==> config.mk <==
export PLATFORM = asap7
export DESIGN_NAME = sparc_control_unit
export DESIGN_NICKNAME = d
export VERILOG_FILES = /design/src/rtl/sparc_ctrl_pkg.sv /design/src/rtl/mfc_timeout_counter.sv /design/src/rtl/sparc_control_unit.sv
export SDC_FILE = /design/constraint.sdc
export NUM_CORES = 1
export LEC_CHECK = 0
export ABC_AREA = 1
export BUFFER_PORTS_ARGS = -buffer_cell BUFx2_ASAP7_75t_R
export CORE_MARGIN = 1.5
export CORE_UTILIZATION = 50
export CORNER = TC
export DETAILED_ROUTE_END_ITERATION = 8
export PLACE_DENSITY = 0.82
export SYNTH_ARGS = -nofsm -noshare
export SYNTH_HDL_FRONTEND = slang
export SYNTH_SLANG_ARGS = --single-unit
==> constraint.sdc <==
# times in ps, capacitances in fF
create_clock -name Clk -period 842 [get_ports Clk]
set_input_delay 42.1 -clock Clk [delete_from_list [all_inputs] [get_ports Clk]]
set_output_delay 42.1 -clock Clk [all_outputs]
set_load 1 [all_outputs]
==> src/rtl/sparc_ctrl_pkg.sv <==
// Shared definitions for the SPARC-subset control unit: state encoding,
// instruction field constants, datapath mux encodings and trap causes.
package sparc_ctrl_pkg;

    typedef enum logic [3:0] {
        ST_RESET   = 4'd0,
        ST_INIT    = 4'd1,
        ST_F_ADDR  = 4'd2,
        ST_F_WAIT  = 4'd3,
        ST_F_IR    = 4'd4,
        ST_DECODE  = 4'd5,
        ST_ALU     = 4'd6,
        ST_LS_ADDR = 4'd7,
        ST_L_WAIT  = 4'd8,
        ST_L_WB    = 4'd9,
        ST_S_DATA  = 4'd10,
        ST_S_WAIT  = 4'd11,
        ST_BRANCH  = 4'd12,
        ST_CALL    = 4'd13,
        ST_ADV     = 4'd14,
        ST_TRAP    = 4'd15
    } state_e;

    // Instruction format fields: op = IR[31:30], op2 = IR[24:22], op3 = IR[24:19]
    localparam logic [1:0] OP_BRANCH = 2'b00;
    localparam logic [1:0] OP_CALL   = 2'b01;
    localparam logic [1:0] OP_ARITH  = 2'b10;
    localparam logic [1:0] OP_MEM    = 2'b11;
    localparam logic [2:0] OP2_BICC  = 3'b010;
    localparam logic [5:0] OP3_LD    = 6'h00;
    localparam logic [5:0] OP3_ST    = 6'h04;
    localparam logic [5:0] OP3_ADD   = 6'h00;
    localparam logic [5:0] OP3_ALU_LIMIT = 6'h38;

    // Datapath mux encodings
    localparam logic [1:0] NPC_SEL_INC    = 2'd0;
    localparam logic [1:0] NPC_SEL_TBR    = 2'd1;
    localparam logic [1:0] NPC_SEL_BRANCH = 2'd2;
    localparam logic [1:0] NPC_SEL_ALU    = 2'd3;
    localparam logic [1:0] CIN_SEL_PC     = 2'd0;
    localparam logic [1:0] CIN_SEL_NPC    = 2'd1;
    localparam logic [1:0] CIN_SEL_ALU    = 2'd2;
    localparam logic [1:0] CIN_SEL_MDR    = 2'd3;
    localparam logic [1:0] RC_SEL_RD      = 2'd0;
    localparam logic [1:0] RC_SEL_R15     = 2'd3;
    localparam logic       MAR_SEL_PC     = 1'b1;
    localparam logic       MAR_SEL_ALU    = 1'b0;
    localparam logic       MDR_SEL_RF     = 1'b1;
    localparam logic       MDR_SEL_RAM    = 1'b0;
    localparam logic       RA_SEL_RD      = 1'b1;
    localparam logic       RA_SEL_RS1     = 1'b0;
    localparam logic       OPSEL_OP1      = 1'b1;
    localparam logic       OPSEL_IR       = 1'b0;

    // Sticky trap cause codes
    localparam logic [1:0] TRAP_NONE        = 2'b00;
    localparam logic [1:0] TRAP_ILLEGAL     = 2'b01;
    localparam logic [1:0] TRAP_MEM_TIMEOUT = 2'b10;

    // Complete control word presented to the datapath
    typedef struct packed {
        logic       ire;
        logic       mdre;
        logic       mare;
        logic       npce;
        logic       pce;
        logic       psre;
        logic       rfe;
        logic       tbre;
        logic       wime;
        logic       mfa;
        logic       mop_sel;
        logic       mar_sel;
        logic       mdr_sel;
        logic       ra_sel;
        logic       aop_sel;
        logic       baux;
        logic       dispsel;
        logic       npc_add;
        logic       npc_addsel;
        logic       tb_add;
        logic       ttaux;
        logic       clr_pc;
        logic [1:0] npc_sel;
        logic [1:0] alu_sel;
        logic [1:0] cin_sel;
        logic [1:0] rc_sel;
        logic [5:0] op1;
    } ctrl_t;

    // States in which the unit is waiting for MFC
    function automatic logic is_wait_state(input state_e s);
        return (s == ST_F_WAIT) || (s == ST_L_WAIT) || (s == ST_S_WAIT);
    endfunction

endpackage

==> src/rtl/mfc_timeout_counter.sv <==
// Counts MFC-less wait cycles; flags expiry on the last permitted cycle so
// the control FSM can divert to the memory-timeout trap.
module mfc_timeout_counter #(
    parameter int unsigned LIMIT = 16
) (
    input  logic clk,
    input  logic srst,
    input  logic clr,
    input  logic en,
    output logic expired
);

    logic [7:0] count_q;
    logic [7:0] count_d;

    // Clear has priority so the count always starts at zero on wait entry
    always_comb begin
        count_d = count_q;
        if (clr) begin
            count_d = 8'd0;
        end else if (en) begin
            count_d = count_q + 8'd1;
        end
    end

    // Counter register
    always_ff @(posedge clk) begin
        if (srst) begin
            count_q <= 8'd0;
        end else begin
            count_q <= count_d;
        end
    end

    assign expired = (count_q == 8'(LIMIT - 1));

endmodule

==> src/rtl/sparc_control_unit.sv <==
// Microsequenced control unit: registered state machine stepping through
// fetch, decode and execute, with Moore-decoded datapath controls.
module sparc_control_unit
    import sparc_ctrl_pkg::*;
#(
    parameter int unsigned MFC_TIMEOUT = 16
) (
    input  logic        Clk,
    input  logic        Reset,
    input  logic [31:0] IR,
    input  logic        MFC,
    input  logic        cond_true,
    output logic        IRE,
    output logic        MDRE,
    output logic        MARE,
    output logic        nPCE,
    output logic        PCE,
    output logic        PSRE,
    output logic        RFE,
    output logic        TBRE,
    output logic        WIME,
    output logic        MFA,
    output logic        MOP_SEL,
    output logic        MAR_SEL,
    output logic        MDR_SEL,
    output logic        RA_SEL,
    output logic        AOP_SEL,
    output logic        BAUX,
    output logic        DISPSEL,
    output logic        nPC_ADD,
    output logic        nPC_ADDSEL,
    output logic        TB_ADD,
    output logic        ttAUX,
    output logic        ClrPC,
    output logic [1:0]  nPC_SEL,
    output logic [1:0]  ALU_SEL,
    output logic [1:0]  CIN_SEL,
    output logic [1:0]  RC_SEL,
    output logic [5:0]  OP1,
    output logic [3:0]  state,
    output logic [1:0]  trap_cause
);

    state_e     state_q, state_d;
    logic       phase_q, phase_d;
    logic [1:0] trap_cause_q, trap_cause_d;
    logic [1:0] trap_code;
    logic       in_wait;
    logic       timeout_expired;
    ctrl_t      ctrl;

    logic [1:0] op;
    logic [2:0] op2;
    logic [5:0] op3;
    logic       unused_ir;

    assign op  = IR[31:30];
    assign op2 = IR[24:22];
    assign op3 = IR[24:19];
    assign unused_ir = ^{IR[29:25], IR[18:14], IR[12:0]};

    assign in_wait = is_wait_state(state_q);

    // Counter is held clear outside wait states, so every wait starts from zero
    mfc_timeout_counter #(
        .LIMIT (MFC_TIMEOUT)
    ) u_timeout (
        .clk     (Clk),
        .srst    (Reset),
        .clr     (!in_wait),
        .en      (in_wait && !MFC),
        .expired (timeout_expired)
    );

    // Next-state, phase and trap-cause computation
    always_comb begin
        state_d      = state_q;
        phase_d      = phase_q;
        trap_cause_d = trap_cause_q;
        trap_code    = TRAP_NONE;
        case (state_q)
            ST_RESET:   state_d = ST_INIT;
            ST_INIT:    state_d = ST_F_ADDR;
            ST_F_ADDR:  state_d = ST_F_WAIT;
            ST_F_WAIT: begin
                // MFC on the final permitted cycle still completes the access
                if (MFC) begin
                    state_d = ST_F_IR;
                end else if (timeout_expired) begin
                    state_d   = ST_TRAP;
                    trap_code = TRAP_MEM_TIMEOUT;
                end
            end
            ST_F_IR:    state_d = ST_DECODE;
            ST_DECODE: begin
                state_d   = ST_TRAP;
                trap_code = TRAP_ILLEGAL;
                case (op)
                    OP_CALL:   state_d = ST_CALL;
                    OP_BRANCH: if (op2 == OP2_BICC) state_d = ST_BRANCH;
                    OP_ARITH:  if (op3 < OP3_ALU_LIMIT) state_d = ST_ALU;
                    OP_MEM:    if (op3 == OP3_LD || op3 == OP3_ST) state_d = ST_LS_ADDR;
                    default:   state_d = ST_TRAP;
                endcase
            end
            ST_ALU:     state_d = ST_ADV;
            ST_LS_ADDR: state_d = (op3 == OP3_LD) ? ST_L_WAIT : ST_S_DATA;
            ST_L_WAIT: begin
                if (MFC) begin
                    state_d = ST_L_WB;
                end else if (timeout_expired) begin
                    state_d   = ST_TRAP;
                    trap_code = TRAP_MEM_TIMEOUT;
                end
            end
            ST_L_WB:    state_d = ST_ADV;
            ST_S_DATA:  state_d = ST_S_WAIT;
            ST_S_WAIT: begin
                if (MFC) begin
                    state_d = ST_ADV;
                end else if (timeout_expired) begin
                    state_d   = ST_TRAP;
                    trap_code = TRAP_MEM_TIMEOUT;
                end
            end
            ST_BRANCH:  state_d = ST_F_ADDR;
            ST_CALL, ST_TRAP: begin
                // Two-cycle states: the phase bit selects the second half
                if (!phase_q) begin
                    phase_d = 1'b1;
                end else begin
                    phase_d = 1'b0;
                    state_d = ST_F_ADDR;
                end
            end
            ST_ADV:     state_d = ST_F_ADDR;
            default:    state_d = ST_RESET;
        endcase
        if (state_d == ST_TRAP && state_q != ST_TRAP) begin
            trap_cause_d = trap_code;
        end
    end

    // State, phase and sticky trap-cause registers
    always_ff @(posedge Clk) begin
        if (Reset) begin
            state_q      <= ST_RESET;
            phase_q      <= 1'b0;
            trap_cause_q <= TRAP_NONE;
        end else begin
            state_q      <= state_d;
            phase_q      <= phase_d;
            trap_cause_q <= trap_cause_d;
        end
    end

    // Moore decode of the control word, with MFC/IR qualifications
    always_comb begin
        ctrl        = '0;
        ctrl.clr_pc = 1'b1;
        case (state_q)
            ST_RESET: ctrl.clr_pc = 1'b0;
            ST_INIT: begin
                ctrl.npce       = 1'b1;
                ctrl.npc_sel    = NPC_SEL_INC;
                ctrl.npc_add    = 1'b1;
                ctrl.npc_addsel = 1'b1;
            end
            ST_F_ADDR: begin
                ctrl.mare    = 1'b1;
                ctrl.mar_sel = MAR_SEL_PC;
            end
            ST_F_WAIT: begin
                ctrl.mfa     = 1'b1;
                ctrl.mop_sel = OPSEL_OP1;
                ctrl.op1     = OP3_LD;
                ctrl.mdr_sel = MDR_SEL_RAM;
                ctrl.mdre    = MFC;
            end
            ST_F_IR: ctrl.ire = 1'b1;
            ST_ALU: begin
                ctrl.rfe     = 1'b1;
                ctrl.cin_sel = CIN_SEL_ALU;
                ctrl.rc_sel  = RC_SEL_RD;
                ctrl.ra_sel  = RA_SEL_RS1;
                ctrl.aop_sel = OPSEL_IR;
                ctrl.psre    = IR[23];
                ctrl.alu_sel = {1'b0, IR[13]};
            end
            ST_LS_ADDR: begin
                ctrl.mare    = 1'b1;
                ctrl.mar_sel = MAR_SEL_ALU;
                ctrl.aop_sel = OPSEL_OP1;
                ctrl.op1     = OP3_ADD;
                ctrl.alu_sel = {1'b0, IR[13]};
            end
            ST_L_WAIT: begin
                ctrl.mfa     = 1'b1;
                ctrl.mop_sel = OPSEL_IR;
                ctrl.mdr_sel = MDR_SEL_RAM;
                ctrl.mdre    = MFC;
            end
            ST_L_WB: begin
                ctrl.rfe     = 1'b1;
                ctrl.cin_sel = CIN_SEL_MDR;
                ctrl.rc_sel  = RC_SEL_RD;
            end
            ST_S_DATA: begin
                ctrl.ra_sel  = RA_SEL_RD;
                ctrl.mdr_sel = MDR_SEL_RF;
                ctrl.mdre    = 1'b1;
            end
            ST_S_WAIT: begin
                ctrl.mfa     = 1'b1;
                ctrl.mop_sel = OPSEL_IR;
            end
            ST_BRANCH: begin
                ctrl.pce  = 1'b1;
                ctrl.npce = 1'b1;
                if (cond_true) begin
                    ctrl.npc_sel = NPC_SEL_BRANCH;
                    ctrl.baux    = 1'b1;
                end else begin
                    ctrl.npc_sel = NPC_SEL_INC;
                    ctrl.npc_add = 1'b1;
                end
            end
            ST_CALL: begin
                if (!phase_q) begin
                    ctrl.rfe     = 1'b1;
                    ctrl.rc_sel  = RC_SEL_R15;
                    ctrl.cin_sel = CIN_SEL_PC;
                end else begin
                    ctrl.pce     = 1'b1;
                    ctrl.npce    = 1'b1;
                    ctrl.npc_sel = NPC_SEL_BRANCH;
                    ctrl.baux    = 1'b1;
                    ctrl.dispsel = 1'b1;
                end
            end
            ST_ADV: begin
                ctrl.pce     = 1'b1;
                ctrl.npce    = 1'b1;
                ctrl.npc_sel = NPC_SEL_INC;
                ctrl.npc_add = 1'b1;
            end
            ST_TRAP: begin
                if (!phase_q) begin
                    ctrl.tbre  = 1'b1;
                    ctrl.ttaux = 1'b1;
                end else begin
                    ctrl.pce     = 1'b1;
                    ctrl.npce    = 1'b1;
                    ctrl.npc_sel = NPC_SEL_TBR;
                    ctrl.tb_add  = 1'b1;
                end
            end
            default: ctrl.clr_pc = 1'b1;
        endcase
    end

    assign IRE        = ctrl.ire;
    assign MDRE       = ctrl.mdre;
    assign MARE       = ctrl.mare;
    assign nPCE       = ctrl.npce;
    assign PCE        = ctrl.pce;
    assign PSRE       = ctrl.psre;
    assign RFE        = ctrl.rfe;
    assign TBRE       = ctrl.tbre;
    assign WIME       = ctrl.wime;
    assign MFA        = ctrl.mfa;
    assign MOP_SEL    = ctrl.mop_sel;
    assign MAR_SEL    = ctrl.mar_sel;
    assign MDR_SEL    = ctrl.mdr_sel;
    assign RA_SEL     = ctrl.ra_sel;
    assign AOP_SEL    = ctrl.aop_sel;
    assign BAUX       = ctrl.baux;
    assign DISPSEL    = ctrl.dispsel;
    assign nPC_ADD    = ctrl.npc_add;
    assign nPC_ADDSEL = ctrl.npc_addsel;
    assign TB_ADD     = ctrl.tb_add;
    assign ttAUX      = ctrl.ttaux;
    assign ClrPC      = ctrl.clr_pc;
    assign nPC_SEL    = ctrl.npc_sel;
    assign ALU_SEL    = ctrl.alu_sel;
    assign CIN_SEL    = ctrl.cin_sel;
    assign RC_SEL     = ctrl.rc_sel;
    assign OP1        = ctrl.op1;
    assign state      = state_q;
    assign trap_cause = trap_cause_q;

endmodule
; Word-level counts from Yosys, hierarchy flattened
; Index checks and enable logic that the tools add are counted.
; W data, S select, Z words.
[classes]
addsub = 1
order_cmp = 1
n_eq_ne = 23
mux = 44
n_bitwise = 1
reduce_logical = 20
[ops]
columns = operator, n
row1 = $pmux W4 S12, 1
row2 = $eq A4 B4 Y1 const B, 9
row3 = $mux W4, 7
row4 = $mux W2, 9
row5 = $reduce_or A2 Y1, 9
row6 = $eq A4 B3 Y1 const B, 4
row7 = $mux W1, 16
row8 = $pmux W4 S4, 1
row9 = $pmux W1 S2, 6
row10 = $pmux W4 S3, 1
row11 = $add A8 B1 Y8 const B, 1
row12 = $eq A4 B2 Y1 const B, 2
row13 = $eq A8 B4 Y1 const B, 1
row14 = $pmux W2 S2, 2
row15 = $eq A6 B3 Y1 const B, 1
row16 = $logic_not A6 Y1, 1
row17 = $lt A6 B6 Y1 const B, 1
row18 = $pmux W2 S3, 1
row19 = $reduce_or A3 Y1, 2
row20 = $eq A2 B2 Y1 const B, 2
row21 = $eq A4 B1 Y1 const B, 1
row22 = $logic_not A4 Y1, 1
row23 = $ne A4 B4 Y1 const B, 1
row24 = $eq A3 B2 Y1 const B, 1
row25 = other kinds (6), 9
[word_totals]
register_bits = 15
inputBits = 36
output_inout_bits = 42
elab_cells = 94

; Logic depth before layout (Yosys ltp)
; Gate-level depths: netlist of run 1.
[logic_depth]
word_depth = 7
mapped_depth = 12
mapped_depth_nobuf = 11

; Hierarchy
; From an unflattened synthesis of run 1, not the netlist that was laid out.
[unflattened]
cells_unflattened = 231
area_unflattened_um2 = 25.894
[by_module_without_submodules]
columns = mod, n_inst, cells_per_inst, area_per_inst_um2, seq_area_each_um2
row1 = sparc_control_unit, 1, 183, 19.144, 2.041
row2 = mfc_timeout_counter, 1, 48, 6.751, 2.333

; Worst setup path after synthesis of run 1
; Ideal clock, no wire load.
[synth_path]
kind = flip-flop to flip-flop
from = reg state_q[0] (netlist: state[0])
to = reg u_timeout.count_q[4]
t_arrival_ps = 254.9
required_time_ps = 821.5
slack_ps = 566.6
path_stages_with_launch = 12
n_path_buf = 1
synth_period_minus_slack_ps = 275.4
path_cell_list = DFFHQNx1 -> BUFx12f -> NOR2x2 -> NAND2x2 -> INVx3 -> NOR2x2 -> NOR2x2 -> NAND2x2 -> NOR2x2 -> INVx2 -> OA21x2 -> NOR3x2
[synth_via]
elab_chain_len = 5
elab_cells_between_ends = 8
classes_between = eq/ne (3) / bitwise (1) / reduce/logical (4)
[synth_lines]
columns = item, line
row1 = from (decl), sparc_control_unit.sv:44  ; state_e state_q, state_d;
row2 = from (signal assigned), sparc_control_unit.sv:151  ; state_q <= state_d;
row3 = $eq A4 B2 Y1 / $eq A4 B4 Y1 (equally long branches), sparc_ctrl_pkg.sv:93  ; return (s == ST_F_WAIT) || (s == ST_L_WAIT) || (s == ST_S_WAIT);
row4 = $logic_or A1 B1 Y1, sparc_ctrl_pkg.sv:93
row5 = $logic_or A1 B1 Y1 (*), sparc_ctrl_pkg.sv:93
row6 = $not A1 Y1 (no source line), n/a
row7 = $reduce_or A2 Y1 (no source line), n/a
row8 = to (signal assigned), mfc_timeout_counter.sv:31  ; count_q <= count_d;
row9 = to (decl), mfc_timeout_counter.sv:13  ; logic [7:0] count_q;
; Every way passes the cells marked *; elsewhere a longest branch is shown, timed or not.
; A chain may end at the register's enable or synchronous reset.

; Worst setup path after layout of run 1
[layout_path]
from = reg state_q[0] (netlist: state[0])
to = reg trap_cause_q[1] (netlist: trap_cause[1])
[layout_via]
elab_chain_len = 5
elab_cells_between_ends = 30
classes_between = eq/ne (17) / mux (7) / reduce/logical (6)
[layout_lines]
columns = item, line
row1 = "$eq A4 B4 Y1, or another cell as far along", sparc_control_unit.sv:81  ; case (state_q)
row2 = "$reduce_or A3 Y1 (no source line), or another cell as far along", n/a
row3 = $pmux W4 S12, sparc_control_unit.sv:81
row4 = $eq A4 B4 Y1, sparc_control_unit.sv:139  ; if (state_d == ST_TRAP && state_q != ST_TRAP) begin
row5 = $logic_and A1 B1 Y1, sparc_control_unit.sv:139
row6 = to (signal assigned), sparc_control_unit.sv:153  ; trap_cause_q <= trap_cause_d;
row7 = to (decl), sparc_control_unit.sv:46  ; logic [1:0] trap_cause_q, trap_cause_d;
; Several ways; a longest one is shown, not always the timed one.

==> flow_summary.json, run 1 <==
{
  "outcome": "complete, no violations",
  "min_path_cells": 2,
  "synth_cell_type_count": 26,
  "skew_ps": 4.41,
  "numCtsBuffers": 3,
  "cp-end-kind": "flip-flop",
  "clock-root-buffer": "BUFx2",
  "drt_iter0_drc": 15,
  "clk_latency_ps": 44,
  "start_util": 0.518,
  "synthTopCellsByArea": "DFFHQNx1 (18%), NAND2x1 (11%), NOR2x1 (11%)",
  "seq_power_share": 0.330,
  "drive_above_1_share": 0.383,
  "path_max_fanout": 9,
  "p_comb_frac": 0.538,
  "setup.worst_path.class": "flip-flop to flip-flop",
  "overflow": 0,
  "worstMarginPinSlew_ps": 132,
  "final_cells": 311,
  "yosysTopAreaCell": "DFFHQNx1",
  "viasPerCell": 5.72,
  "drc": 0,
  "cp-start-kind": "flip-flop",
  "grt_start_max_net_pins": 10,
  "p_int_w": 0.0000470,
  "grt_pass1_wl_um": 737,
  "syn-instance-count": 222,
  "total_leakage_power_nw": 25.7,
  "hold_start": "Reset",
  "placed_area_um2": 27.2,
  "place_inst": 307,
  "reg2reg_slack_ps": 493,
  "syn-cell-area_um2": 24.0,
  "crit_chain": "NOR2x2 -> NAND2x2 -> INVx3 -> NOR2x2 -> NOR2x2 -> INVx4 -> AOI21x1 -> OAI21x1 -> OAI21x1 -> AOI21x1",
  "clockBufferDepth": 2,
  "yosysSeqAreaShare": 0.182,
  "powerDensity_mw_per_mm2": 3260,
  "slowest_stage": "DFFHQNx1",
  "routed_wl_um": 445,
  "p_switching_w": 0.0000427,
  "setup_viol_count_final": 0,
  "worstHoldEndpoint": "trap_cause[1]",
  "port_buffers": 46,
  "grt_pass1_vias": 1692,
  "synth_top_cell_area_share": 0.182,
  "diodes": 0,
  "rsz0062_at_grt": "no",
  "relSlewSlack": 0.588,
  "worstPathRequired_ps": 876,
  "track_usage": 0.0555,
  "timing.critical_path.buf_inv": 2,
  "fin_nets": 298,
  "wire_per_inst_um": 1.43,
  "syn2layout_area_growth_pct": 14.7,
  "ys_seq_elements": 15,
  "cpLargestDelayFamily": "simple AND/OR/NAND/NOR gates",
  "cts_hold_buf": 0,
  "fmax_ghz": 2.87,
  "core_um2": 46.3,
  "synth.avg_cell_area_um2": 0.108,
  "drv_slew": 0,
  "fin_area_um2": 27.5,
  "ir_worst_vdd_mv": 0.687,
  "pin_count": 78,
  "hpwl_um": 388,
  "slowest_delay_ps": 110,
  "hold_viol": 0,
  "ctsHtreeMaxLevel": 1,
  "gp_congestion": 0.513,
  "drt_first_pass_iters": 2,
  "cts_setup_buffers": 0,
  "r2r-end": "trap_cause[1]",
  "swShare": 0.476,
  "die_w_um": 9.92,
  "fin_crit_ps": 349,
  "clock-sinks": 15,
  "reg2reg_from": "state[0]",
  "hp-class": "input port to flip-flop",
  "pwr-share-clk": 0.132,
  "cpMostUsedCell": "NOR2x2",
  "die_h_um": 9.92,
  "cp.arrival_ps": 383,
  "power_w": 0.0000897,
  "r2r_cells": 10,
  "cts_resized": 0,
  "timing.final.crit_share": 0.414,
  "rows": 25,
  "drv_cap": 0,
  "ant_nets": 0,
  "vias": 1778,
  "final_cell_mix": "BUFx2 (50), NAND2x1 (30), NOR2x1 (30)",
  "fin_tns_setup_ps": 0,
  "clk_pin_slew_ps": 29,
  "tritoncts": "done",
  "dieArea_um2": 98.5,
  "final_common_cell": "BUFx2",
  "yosys_warnings": 1
}
==> worst max-delay path by stage <==
stage	start	end	slack [ps]	depth (start not counted)
floorplan	state[0]	u_timeout.count_q[4]	567	11
global placement	state[0]	trap_cause[1]	496	10
detailed placement	state[0]	trap_cause[1]	492	10
CTS	state[0]	u_timeout.count_q[4]	493	10
global route	state[0]	trap_cause[1]	477	10
finish	state[0]	trap_cause[1]	493	10
==> power groups by stage <==
stage | Combinational, W | Clock, W | Sequential, W
6_report | 0.0000483 | 0.0000118 | 0.0000296
5_1_grt | 0.0000510 | 0.0000122 | 0.0000298
4_1_cts | 0.0000487 | 0.0000117 | 0.0000296
3_5_place_dp | 0.0000486 | 0 | 0.0000305
3_3_place_gp | 0.0000483 | 0 | 0.0000305
2_1_floorplan | 0.0000481 | 0 | 0.0000254
==> cell families after synthesis <==
| logic type | Yosys count | share of synthesized area |
|---|---|---|
| AND/OR/NAND/NOR | 104 | 0.439 |
| buffers and inverters | 56 | 0.159 |
| AO/OA/AOI/OAI | 43 | 0.197 |
| flip-flops | 15 | 0.182 |
| XOR/XNOR | 3 | 0.0201 |
| other | 1 | 0.00182 |
==> synthesized netlist by cell type <==
cell	n
NAND3x1	2
AO21x1	7
BUFx4f	1
DFFHQNx1	15
NAND2x1	30
TIELOx1	1
BUFx2	13
AND2x2	10
AOI21x1	12
OR3x1	1
INVx2	5
AND5x1	1
NAND2x2	7
AO221x1	1
XOR2x2	3
NOR3x2	1
INVx1	28
BUFx12f	2
OA21x2	8
INVx3	1
NOR2x2	11
BUFx6f	2
INVx4	4
OAI21x1	15
AND3x1	11
NOR2x1	30
==> flip-flops by register name, summed over array words and instances, names as in the netlist <==
| register | count |
|---|---|
| state | 4 |
| phase_q | 1 |
| u_timeout.count_q | 8 |
| trap_cause | 2 |
==> per-stage QoR <==
stage / util / setup slack, ps / hold slack (ps)
floorplan: - / 567 / 36.8
CTS: 0.594 / 493 / 14.2
global route: 0.594 / 477 / 13.2
global placement: 0.588 / 496 / 53.0
detailed placement: 0.588 / 492 / 53.2
finish: 0.594 / 493 / 12.6
==> layer usage <==
metal	routed length, µm	track usage
M2	168	0.119
M7	0	0
M4	41	0.0181
M6	0	0
M3	213	0.115
M5	23	0.0149
==> area by class of cell <==
type	count	area [µm²]
inverter	38	1.94
sequential	15	4.37
fill	284	18.8
tie	8	0.350
multi-input combinational	150	15.7
tap	50	1.46
clock buffer	4	0.292
timing repair buffer	46	3.35
Note: power is estimated with default switching activity, not from simulation.
==> inputs of run 2 (changes only) <==
- clock period: 842 -> 365 ps (I/O delays scaled with it)
==> run 2 against run 1 <==
  * Combinational power rose by 150%
  * Clock skew fell by 1.4 ps
  * Worst hold slack got worse by 8.4 ps
  * Count of clock-buffer cells in the layout did not move
  * Highest routed layer unchanged
==> flow_summary.json, run 2 (synthesized netlist as in run 1, its figures left out) <==
{
  "overflow": 0,
  "power_w": 0.000211,
  "clk_pin_slew_ps": 29,
  "m3_length_um": 224,
  "port_buffers": 46,
  "track_usage": 0.0580,
  "slowest_delay_ps": 102,
  "hold_viol": 0,
  "largest_register": "u_timeout.count_q",
  "drv_slew": 0,
  "clk_latency_ps": 43,
  "timing.final.crit_share": 0.859,
  "fin_nets": 302,
  "fin_area_um2": 27.8,
  "p_switching_w": 0.0000995,
  "dieArea_um2": 98.5,
  "rows": 25,
  "cts_resized": 0,
  "p_int_w": 0.000112,
  "grt_pass1_vias": 1698,
  "worstMarginPinSlew_ps": 112,
  "grt_pass1_wl_um": 757,
  "pin_count": 78,
  "p_comb_frac": 0.567,
  "drt_first_pass_iters": 2,
  "wl_m2_um": 173,
  "wl_m4_um": 40,
  "cpMostUsedCell": "NOR2x2",
  "total_leakage_power_nw": 26.3,
  "drc": 0,
  "vias": 1741,
  "ant_nets": 0,
  "drive_above_1_share": 0.392,
  "ir_worst_vdd_mv": 2.28,
  "wire_per_inst_um": 1.45,
  "routed_wl_um": 458,
  "outcome": "complete, no violations",
  "largest_reg_flops": 8,
  "cp-start-kind": "flip-flop",
  "grt_start_max_net_pins": 9,
  "clock-root-buffer": "BUFx2",
  "swShare": 0.471,
  "crit_chain": "INVx4 -> NAND2x2 -> NOR2x2 -> NOR2x2 -> NOR2x2 -> INVx4 -> AOI21x1 -> OAI21x1 -> OAI21x1 -> AOI21x1",
  "die_h_um": 9.92,
  "cp-end-kind": "flip-flop",
  "drt_iter0_drc": 20,
  "ctsHtreeMaxLevel": 1,
  "hpwl_um": 408,
  "clockBufferDepth": 2,
  "cp.arrival_ps": 345,
  "core_um2": 46.3,
  "slowest_stage": "DFFHQNx1",
  "grt_util_m3": 0.124,
  "fmax_ghz": 3.19,
  "drv_cap": 0,
  "tritoncts": "done",
  "hp-class": "input port to flip-flop",
  "place_ws_ps": 50.0,
  "final_cell_mix": "BUFx2 (51), NAND2x1 (30), NOR2x1 (30)",
  "setup_viol_count_final": 0,
  "gr-usage-m4": 0.0185,
  "setup_slack_ps": 51.3,
  "syn2layout_area_growth_pct": 16.1,
  "powerDensity_mw_per_mm2": 7580,
  "clock-sinks": 15,
  "fin_tns_setup_ps": 0,
  "gp_congestion": 0.517,
  "pwr-share-clk": 0.129,
  "numCtsBuffers": 3,
  "setup.worst_path.class": "flip-flop to flip-flop",
  "use_m2": 0.123,
  "skew_ps": 3.03,
  "final_common_cell": "BUFx2",
  "die_w_um": 9.92,
  "grt.busiest_layer": "M3",
  "viasPerCell": 5.53,
  "start_util": 0.518,
  "rsz0062_at_grt": "no",
  "cts_setup_buffers": 0,
  "cts_hold_buf": 1,
  "seq_power_share": 0.304,
  "placed_area_um2": 27.5,
  "relSlewSlack": 0.651,
  "worstPathRequired_ps": 397,
  "diodes": 0,
  "path_max_fanout": 7,
  "fin_crit_ps": 314
}
run 2: metrics by stage:
stage,hold slack (ps),utilization,cells
CTS,5.07,0.601,315
detailed placement,41.0,0.593,310
global route,5.34,0.601,315
floorplan,13.0,-,229
finish,4.22,0.601,315
global placement,41.2,0.593,310
run 2: power groups by stage:
stage                      Clock, W  Combinational, W  Sequential, W
after global routing      0.0000287          0.000126      0.0000644
after CTS                 0.0000270          0.000121      0.0000641
after floorplan                   0          0.000111      0.0000587
final                     0.0000273          0.000120      0.0000641
after detailed placement          0          0.000120      0.0000663
after global placement            0          0.000119      0.0000662
run 2: cell type report:
class | count | area (µm²)
fill | 290 | 18.5
tap | 50 | 1.46
clock buffer | 4 | 0.292
tie | 8 | 0.350
inverter | 38 | 1.94
multi-input combinational | 150 | 15.7
sequential | 15 | 4.37
timing repair buffer | 50 | 3.69
run 2: final timing paths:
path | cells past startpoint | start | endpoint | slack (ps)
setup reg to reg | 10 | state[3] | trap_cause[1] | 51
setup / recovery | 10 | state[3] | trap_cause[1] | 51
hold reg to reg | 1 | trap_cause[0] | trap_cause[0] | 52
hold / removal | 3 | Reset | trap_cause[1] | 4
run 2: per-layer routing:
layer / vias up / part of all wire
M6: 0 / 0
M1: 748 / -
M3: 88 / 0.49
M5: 0 / 0.044
M4: 34 / 0.087
M2: 871 / 0.38
M7: - / 0
run 2: worst max-delay path: cells and delay by family (launching register included):
family          cells  cell delay (ps)
flops               1              102
simple gates        4               91
buf+inv             2               39
compound gates      4               66
==> inputs of run 3 (changes only) <==
- CORE_MARGIN: 1.5 -> 1
==> run 3 against run 2 <==
  * Global-route usage up 1.2 points
  * Combinational power is essentially flat
  * Worst hold slack better by 1.4 ps
  * Largest power group unchanged
  * Critical path type unchanged
  * Wire length down 4.4%
  * Cell area grew 0.47%
  * Critical endpoint is now u_timeout.count_q[4]
  * Clock skew increased by 0.49 ps
  * Flip-flop and latch count unchanged
==> flow_summary.json, run 3 (synthesized netlist as in run 1, its figures left out) <==
{
  "cts_resized": 0,
  "seq_power_share": 0.291,
  "overflow": 0,
  "clockBufferDepth": 2,
  "core_um2": 46.3,
  "hold_viol": 0,
  "grt_pass1_wl_um": 730,
  "worstPathRequired_ps": 404,
  "setup_slack_ps": 51.5,
  "hp-class": "input port to flip-flop",
  "final_cells": 315,
  "track_usage": 0.0703,
  "cp.arrival_ps": 353,
  "diodes": 0,
  "clk_latency_ps": 44,
  "hpwl_um": 389,
  "cts_setup_buffers": 0,
  "drt_iter0_drc": 19,
  "ant_nets": 0,
  "setup.worst_path.class": "flip-flop to flip-flop",
  "relSlewSlack": 0.651,
  "pwr-share-clk": 0.165,
  "dieArea_um2": 79.6,
  "largest_register": "u_timeout.count_q",
  "skew_ps": 3.52,
  "place_ws_ps": 54.3,
  "die_h_um": 8.92,
  "timing.final.crit_share": 0.859,
  "powerDensity_mw_per_mm2": 7860,
  "grt_pass1_vias": 1784,
  "clock-sinks": 15,
  "fin_crit_ps": 313,
  "rsz0062_at_grt": "no",
  "drt_first_pass_iters": 2,
  "path_max_fanout": 7,
  "worstMarginPinSlew_ps": 112,
  "tritoncts": "done",
  "p_int_w": 0.000120,
  "cts_hold_buf": 1,
  "largest_reg_flops": 8,
  "total_leakage_power_nw": 26.5,
  "ctsHtreeMaxLevel": 1,
  "fin_tns_setup_ps": 0,
  "rows": 25,
  "fin_nets": 302,
  "clock-root-buffer": "BUFx2",
  "viasPerCell": 5.64,
  "vias": 1776,
  "p_switching_w": 0.0000995,
  "place_inst": 310,
  "drc": 0,
  "gp_congestion": 0.533,
  "final_cell_mix": "BUFx2 (50), NAND2x1 (30), NOR2x1 (30)",
  "wire_per_inst_um": 1.39,
  "die_w_um": 8.92,
  "drv_cap": 0,
  "routed_wl_um": 438,
  "numCtsBuffers": 3,
  "ir_worst_vdd_mv": 1.73,
  "syn2layout_area_growth_pct": 16.7,
  "outcome": "complete, no violations",
  "p_comb_frac": 0.544,
  "setup_viol_count_final": 0,
  "fmax_ghz": 3.19,
  "drive_above_1_share": 0.392,
  "pin_count": 78,
  "final_core_utilization": 0.604,
  "cp-start-kind": "flip-flop",
  "clk_pin_slew_ps": 29,
  "drv_slew": 0,
  "fillers": 291,
  "cp-end-kind": "flip-flop",
  "swShare": 0.453,
  "port_buffers": 46,
  "final_common_cell": "BUFx2",
  "grt_start_max_net_pins": 10,
  "start_util": 0.518
}
-- run 3: cell count changes in the layout (fill, tap and decap cells not counted) --
cell / delta
BUFx10: +1
BUFx2: -1
-- run 3: path summary, 6_finish.rpt --
kind | start | to | slack (ps) | cells after the start
setup / recovery | state[3] | u_timeout.count_q[4] | 52 | 10
hold / removal | Reset | trap_cause[1] | 6 | 3
setup reg to reg | state[3] | u_timeout.count_q[4] | 52 | 10
hold reg to reg | trap_cause[0] | trap_cause[0] | 52 | 1
-- run 3: stage by stage --
stage	area, µm²	power (W)	hold WS (ps)
finish	28.0	0.000220	5.60
global route	28.0	0.000228	5.46
CTS	28.0	0.000221	5.18
detailed placement	27.5	0.000186	41.7
global placement	27.5	0.000185	41.2
floorplan	24.3	0.000170	13.0
-- run 3: layer usage --
layer  up-vias  routed length (µm)  track usage
M1         748                   -            -
M2         886                 149        0.144
M3         108                 214        0.150
M4          34                  51       0.0231
M5           0                  23       0.0214
M6           0                   0            0
M7           -                   0            0
-- run 3: layout make-up --
type	instances	area, µm²	area share
clock buffers	4	0.423	0.0151
inverters	38	1.94	0.0693
multi-input cells	150	15.7	0.563
flip-flops and latches	15	4.37	0.156
well taps	50	1.46	0.0521
tie cells	8	0.350	0.0125
repair buffers	50	3.69	0.132
-- run 3: power groups by stage --
| stage | sequential, W | combinational [W] | clock [W] |
|---|---|---|---|
| 2_1_floorplan | 0.0000587 | 0.000111 | 0 |
| 3_3_place_gp | 0.0000662 | 0.000119 | 0 |
| 3_5_place_dp | 0.0000663 | 0.000120 | 0 |
| 4_1_cts | 0.0000641 | 0.000120 | 0.0000366 |
| 5_1_grt | 0.0000643 | 0.000125 | 0.0000382 |
| 6_report | 0.0000640 | 0.000119 | 0.0000363 |
-- run 3: worst max-delay path: stages, from the launching register on --
cell	delay, ps
DFFHQNx1	102
INVx4	18
NAND2x2	23
NOR2x2	20
NOR2x2	21
NOR2x2	27
NAND2x2	25
NOR2x2	16
INVx2	14
OA21x2	27
NOR3x2	11
